## config.mk

```make
export PLATFORM = ihp-sg13g2
export DESIGN_NAME = product_accumulator
export DESIGN_NICKNAME = d
export VERILOG_FILES = /design/src/rtl/product_accumulator.sv
export SDC_FILE = /design/constraint.sdc
export NUM_CORES = 1
export LEC_CHECK = 0
export BUFFER_PORTS_ARGS = -buffer_cell sg13g2_buf_2
export CORE_UTILIZATION = 60
export DETAILED_ROUTE_END_ITERATION = 10
export PLACE_DENSITY = 0.95
export SLEW_MARGIN = 20
export SYNTH_ARGS = -nofsm -noshare
export SYNTH_HDL_FRONTEND = slang
export SYNTH_SLANG_ARGS = --single-unit
export TNS_END_PERCENT = 5
```

## constraint.sdc

```tcl
create_clock -name i_clock -period 3.6 [get_ports i_clock]
set_clock_uncertainty 0.1 [all_clocks]
set_input_delay 0.18 -clock i_clock [delete_from_list [all_inputs] [get_ports i_clock]]
set_output_delay 0.18 -clock i_clock [all_outputs]
set_load 0.1 [all_outputs]
```

## src/rtl/product_accumulator.sv

```systemverilog
// rtl/product_accumulator.sv - saturating sum of a programmed number of multiplier products
// Results are presented on a valid/ready handshake; pulses with no open accumulation are flagged.
module product_accumulator #(
  parameter int BITS       = 8,
  parameter int ACC_BITS   = 2*BITS+2,
  parameter int COUNT_BITS = 4
) (
  input  logic                  i_clock,
  input  logic                  i_reset_n,
  input  logic                  i_clear,
  input  logic [COUNT_BITS-1:0] i_terms,
  input  logic [2*BITS-1:0]     i_product,
  input  logic                  i_finished,
  output logic                  o_busy,
  output logic [ACC_BITS-1:0]   o_sum,
  output logic                  o_valid,
  input  logic                  i_ready,
  output logic                  o_overflow,
  output logic                  o_dropped
);

  localparam int PAD = ACC_BITS + 1 - 2*BITS;

  typedef enum logic [1:0] {
    IDLE  = 2'd0,
    ACCUM = 2'd1,
    DONE  = 2'd2
  } state_t;

  state_t                state, state_next;
  logic [ACC_BITS-1:0]   acc, acc_next;
  logic                  overflow, overflow_next;
  logic                  dropped, dropped_next;
  logic [COUNT_BITS-1:0] remaining, remaining_next;
  logic [ACC_BITS:0]     sum_wide;

  // One extra bit so the carry-out of the add is visible for saturation.
  assign sum_wide = {1'b0, acc} + {{PAD{1'b0}}, i_product};

  always_ff @(posedge i_clock) begin
    if (!i_reset_n) begin
      state     <= IDLE;
      acc       <= '0;
      overflow  <= 1'b0;
      dropped   <= 1'b0;
      remaining <= '0;
    end else begin
      state     <= state_next;
      acc       <= acc_next;
      overflow  <= overflow_next;
      dropped   <= dropped_next;
      remaining <= remaining_next;
    end
  end

  always_comb begin
    state_next     = state;
    acc_next       = acc;
    overflow_next  = overflow;
    dropped_next   = dropped;
    remaining_next = remaining;

    if (i_clear) begin
      acc_next       = '0;
      overflow_next  = 1'b0;
      dropped_next   = 1'b0;
      remaining_next = i_terms;
      state_next     = (i_terms != '0) ? ACCUM : DONE;
    end else begin
      case (state)
        ACCUM: begin
          if (i_finished) begin
            if (sum_wide[ACC_BITS]) begin
              acc_next      = '1;
              overflow_next = 1'b1;
            end else begin
              acc_next = sum_wide[ACC_BITS-1:0];
            end
            remaining_next = remaining - COUNT_BITS'(1);
            if (remaining == COUNT_BITS'(1)) state_next = DONE;
          end
        end
        DONE: begin
          if (i_finished) dropped_next = 1'b1;
          if (i_ready) state_next = IDLE;
        end
        default: begin
          if (i_finished) dropped_next = 1'b1;
        end
      endcase
    end
  end

  assign o_busy     = (state == ACCUM);
  assign o_valid    = (state == DONE);
  assign o_sum      = acc;
  assign o_overflow = overflow;
  assign o_dropped  = dropped;

endmodule

```

==> results of run 1 <==
-- final timing paths --
kind	to	slack [ns]	cells after the start
worst max-delay path	o_sum[8]	1.24	11
worst min-delay path	remaining[0]	0.06	3
worst max register to register	o_sum[8]	1.24	11
worst min register to register	o_overflow	0.18	2
-- per-layer routing --
metal	global-route usage [%]	part of all wire (%)	up-vias
Metal2	23.6	54	920
Metal5	0	0	-
Metal1	-	-	1136
Metal4	0.187	5.3	0
Metal3	12.1	41	85
-- sequential cells by signal, summed over array words and instances, names as in the netlist --
name and cells:
o_dropped 1, o_overflow 1, o_sum 18, remaining 4, state 2
-- cell usage after synthesis --
| cell | instances |
|---|---|
| mux2_1 | 1 |
| a221oi_1 | 24 |
| nor4_1 | 4 |
| nor2b_1 | 7 |
| buf_4 | 4 |
| nand3_1 | 4 |
| a21oi_1 | 22 |
| nor3_1 | 13 |
| nand2_1 | 20 |
| and2_1 | 19 |
| and3_1 | 1 |
| dfrbpq_1 | 26 |
| or2_1 | 8 |
| tiehi | 1 |
| nand4_1 | 2 |
| and2_2 | 1 |
| a21oi_2 | 1 |
| inv_1 | 29 |
| xnor2_1 | 12 |
| a22oi_1 | 1 |
| o21ai_1 | 34 |
| nand3b_1 | 2 |
| dlygate4sd2_1 | 1 |
| xor2_1 | 3 |
| buf_1 | 1 |
| a21o_1 | 2 |
| nor2b_2 | 1 |
| nor3_2 | 1 |
| nor2_1 | 25 |
| nand2b_1 | 4 |
| or3_1 | 2 |
| buf_8 | 3 |
| nor2_2 | 1 |
-- power groups by stage --
| stage | registers (mW) | logic, mW | clock network [mW] |
|---|---|---|---|
| floorplan | 0.422 | 0.0518 | 0 |
| global placement | 0.409 | 0.0864 | 0 |
| detailed placement | 0.410 | 0.0893 | 0 |
| CTS | 0.404 | 0.0900 | 0.122 |
| global route | 0.404 | 0.100 | 0.133 |
| finish | 0.404 | 0.0910 | 0.119 |
-- worst max-delay path, cell delays in order (launching register included) --
cell and delay (ns):
dfrbpq_1 0.22, a22oi_1 0.10, o21ai_1 0.21, and2_2 0.18, a221oi_1 0.20, a221oi_1 0.22
o21ai_1 0.14, a21oi_2 0.19, buf_1 0.19, buf_1 0.21, a21oi_1 0.10, a221oi_1 0.15
-- cell type report --
type / count / area share [%]
multi-input combinational: 215 / 49.3
clock buffer: 5 / 1.67
inverter: 29 / 3.62
sequential: 26 / 29.2
timing repair buffer: 58 / 11.6
tie: 26 / 4.33
clock inverter: 2 / 0.250
-- cell families after synthesis --
| logic type | count (synthesis) | share of synthesized area (%) |
|---|---|---|
| AND/OR/NAND/NOR | 115 | 26.9 |
| AO/OA/AOI/OAI | 84 | 24.3 |
| buffers and inverters | 38 | 8.25 |
| flip-flops | 26 | 34.1 |
| XOR/XNOR | 15 | 5.83 |
| multiplexers | 1 | 0.485 |
| other | 1 | 0.194 |
==> results.toml, run 1 <==
[grt]
grt-ovfl-total = 0
grt_pass1_vias = 2125
grt_first_pass_wirelength_mm = 12.7
grtUsageTotal_pct = 8.60
grt_max_degree = 9
antenna_found_initial = 0

[power_and_ir_drop]
p_sw_mw = 0.132
peakVddDrop_mv = 1.39
switching_share_pct = 21.4
total_power_mw = 0.614
power_density_nw_per_um2 = 141
p_int_mw = 0.482
power_frac_clock_pct = 19.3
p_seq_share_pct = 65.9
comb_power_share_pct = 14.8
p_leak_nw = 113

[critical_path]
startpoint_type = "flip-flop"
crit_path_start = "o_sum[1]"
crit_type = "reg -> reg"
cp.arrival_ns = 2.31
worstSetupEndpointType = "flip-flop"
rr_startpoint = "o_sum[1]"
required_ns = 3.56
path_max_fanout = 7

[timing]
setup_violations = 0
timing.fmax_mhz = 424
tightest_slew_ns = 0.432
min_period_over_period_pct = 65.5
setup_tns_ns = 0
rsz0062_at_grt = "false"
fanout_violations = 0
period_minus_slack_ns = 2.36
slew_headroom_pct = 82.8
setup_ws_ns = 1.24
finalMaxSlewViolations = 0
hold_violations = 0
fin_hold_ws_ns = 0.0557

[synthesis]
seq_area_frac_synth_pct = 34.1
ys_ff_latch = 26
ys_warn_count = 1
ys_top_cells_by_area = "dfrbpq_1 (34%), a221oi_1 (9.3%), o21ai_1 (8.3%), a21oi_1 (5.3%), nor2_1 (4.9%)"
synth_top_cell_area_share_pct = 34.1
syn_area_um2 = 3740
synth_cell_type_count = 33
synth_cells = 280
synth_area_leader_cell = "dfrbpq_1"
syn_avg_cell_area_um2 = 13.3

[drt]
wirelength_metal2_mm = 4.14
dr.pass1.iters = 4
num_vias = 2141
route.detailed.vias_per_inst = 5.93
finalWirelength_mm = 7.69
remaining_drc_errors = 0
drt-wirelength-per-cell_um = 21.3
wl_metal4_um = 405
ant_nets = 0
metal3_length_mm = 3.14
drt_iter0_markers = 186

[floorplan]
die_w_um = 114
die_h_um = 114
ios = 47
taps = 0
core_um2 = 5910
rows = 20
initial_core_util_pct = 63.2
die_area_um2 = 13000

[placement]
dpl.hpwl_mm = 6.14
place_area_um2 = 4270
placed_cells = 354
portBuffers = 46
place_congestion = 0.489
dpl_worst_slack_ns = 1.25

[finish]
multi_input_area_um2 = 2150
fin_util_pct = 73.7
final_cells = 361
fin_area_um2 = 4360
layout-drive-gt1-share_pct = 15.5
mostFrequentLayoutCells = "buf_2 (46), o21ai_1 (34), inv_1 (31), dfrbpq_1 (26), tiehi (26)"
nets = 386
area_delta_synth_final_pct = 16.6
final_common_cell = "buf_2"
antenna_cells = 0
fill_cells = 317
seq_area_um2 = 1270

[cts]
cts.sinks = 26
clkTransAtPathRegs_ns = 0.05
cts_resized = 0
cts_buffers = 5
h-tree-depth = 2
cts_tree = "built"
clk_latency_ns = 0.20
cts_buffer_depth = 2
ctsRootBufferMaster = "buf_4"
cts_setup_buffers = 0
cts_hold_buffers = 0

[outcome]
status = "finished clean"

[flow_run]
cap_violations = 0

[min_path]
hp-start = "i_reset_n"
holdCritPathClass = "in -> reg"
Note: power is estimated with default switching activity, not from simulation.
==> run 2, diff against run 1 <==
CORE_UTILIZATION = 51   (was 60)
PLACE_DENSITY = 0.89   (was 0.95)
clock period = 2.16 ns   (was 3.6 ns; I/O delays follow)
==> run 2 against run 1 <==
Effect of this change:
- sequential share of layout area decreased by 0.76 points
- critical endpoint is now o_sum[11]
- via count shrank 0.51%
- cell count grew 3.6%
- clock-buffer cell count did not move
- power increased by 66%
==> results.toml, run 2 (synthesis gave the netlist of run 1 again) <==
[outcome]
status = "finished clean"

[power_and_ir_drop]
peakVddDrop_mv = 2.42
p_leak_nw = 179
power_density_nw_per_um2 = 228

[drt]
drt_iter0_markers = 125
finalWirelength_mm = 7.76
num_vias = 2130
ant_nets = 0
remaining_drc_errors = 0
drt-wirelength-per-cell_um = 20.7
route.detailed.vias_per_inst = 5.70
dr.pass1.iters = 5

[min_path]
whs_endpoint = "remaining[2]"
holdCritPathClass = "in -> reg"
hold_depth = 3
hp-start = "i_terms[2]"

[grt]
grt_max_degree = 9
grt-ovfl-total = 0
grt_pass1_vias = 2155
grt_first_pass_wirelength_mm = 12.5
antenna_found_initial = 0
grtUsageTotal_pct = 7.54

[critical_path]
crit_top_cell = "a221oi_1"
r2r_end = "o_sum[11]"
rr_worst_depth = 10
critPathTopFamily = "compound AO/OA/AOI/OAI gates"
regToRegSetupSlack_ns = 0.18
crit_type = "reg -> reg"
startpoint_type = "flip-flop"
path_buf_inv = 1
required_ns = 2.10
cp_cell_sequence = "or2_1 -> nand3_1 -> nor3_1 -> a221oi_1 -> a221oi_1 -> o21ai_1 -> a21oi_2 -> nor2_2 -> buf_2 -> a221oi_1"
path_max_fanout = 8
cpPeakStageDelay_ns = 0.25
cp_slowest_cell = "dfrbpq_1"
cp.arrival_ns = 1.92
worstSetupEndpointType = "flip-flop"
rr_startpoint = "o_sum[4]"

[timing]
min_period_over_period_pct = 91.6
setup_violations = 0
fanout_violations = 0
timing.fmax_mhz = 506
fin_hold_ws_ns = 0.0127
period_minus_slack_ns = 1.98
hold_violations = 0
setup_tns_ns = 0
tightest_slew_ns = 0.242
slew_headroom_pct = 90.4
finalMaxSlewViolations = 0

[placement]
portBuffers = 46
dpl.hpwl_mm = 6.25
place_congestion = 0.503
placed_cells = 354

[cts]
cts.sinks = 26
ctsRootBufferMaster = "buf_4"
cts_buffer_depth = 2
cts_buffers = 5
cts_tree = "built"
clk_latency_ns = 0.20
h-tree-depth = 2
clkTransAtPathRegs_ns = 0.05

[floorplan]
die_area_um2 = 14500
taps = 0
die_w_um = 121
initial_core_util_pct = 52.9
core_um2 = 7070
ios = 47
rows = 22
die_h_um = 121

[finish]
largest_register_ffs = 18
layout-drive-gt1-share_pct = 16.0
antenna_cells = 0
mostFrequentLayoutCells = "buf_2 (48), o21ai_1 (34), inv_1 (31), tiehi (26), nor2_1 (25)"
final_cells = 374
area_delta_synth_final_pct = 20.0
final_common_cell = "buf_2"
nets = 399

[flow_run]
cap_violations = 0
## run 2: metrics by stage
stage                     setup slack [ns]  area, µm²  util (%)  power (mW)
after floorplan                     0.0259       3920         -       0.790
after global placement               0.207       4280      60.6       0.827
after detailed placement             0.122       4280      60.6       0.832
after CTS                            0.101       4390      62.2        1.02
after global routing               -0.0145       4490      63.5        1.06
final                                0.182       4490      63.5        1.02
## run 2: metal layers
layer / wire length [µm] / global-route usage (%) / vias up
Metal5: 0 / 0 / -
Metal4: 270 / 0.164 / 0
Metal3: 3050 / 10.9 / 52
Metal2: 4430 / 20.2 / 915
Metal1: - / - / 1163
## run 2: worst min-delay path, delay by kind of cell
| kind | cells | cell delay (ns) |
|---|---|---|
| and+or+nand+nor | 1 | 0.03 |
| buffers and inverters | 1 | 0.07 |
| AOI/OAI and AO/OA | 1 | 0.07 |
## run 2: worst max path at each step
stage / from / endpoint / slack, ns / cells after the start
2_1_floorplan: o_sum[4] / o_sum[12] / 0.03 / 11
3_3_place_gp: o_sum[4] / o_sum[5] / 0.21 / 10
3_5_place_dp: o_sum[4] / o_sum[5] / 0.12 / 10
4_1_cts: o_sum[4] / o_sum[11] / 0.10 / 10
5_1_grt: o_sum[4] / o_sum[13] / -0.01 / 11
6_report: o_sum[4] / o_sum[11] / 0.18 / 10
## run 2: what timing repair did
item / CTS / global route
gates resized for setup: 0 / 1
hold endpoints to repair: 3 / 1
setup endpoints to repair: 0 / 11
setup buffers: 0 / 10
hold buffers: 2 / 1
## run 2: final cells by class
cell class                 count  area, µm²
multi-input combinational    215       2150
clock inverter                 2       10.9
fill                         390       2580
clock buffer                   5       72.6
tie                           26        189
sequential                    26       1280
inverter                      29        158
timing repair buffer          71        630
## run 2: where the power goes
part | internal (mW) | switching, mW
Sequential | 0.665 | 0.00922
Combinational | 0.0543 | 0.101
Clock | 0.0884 | 0.102
Total | 0.808 | 0.213
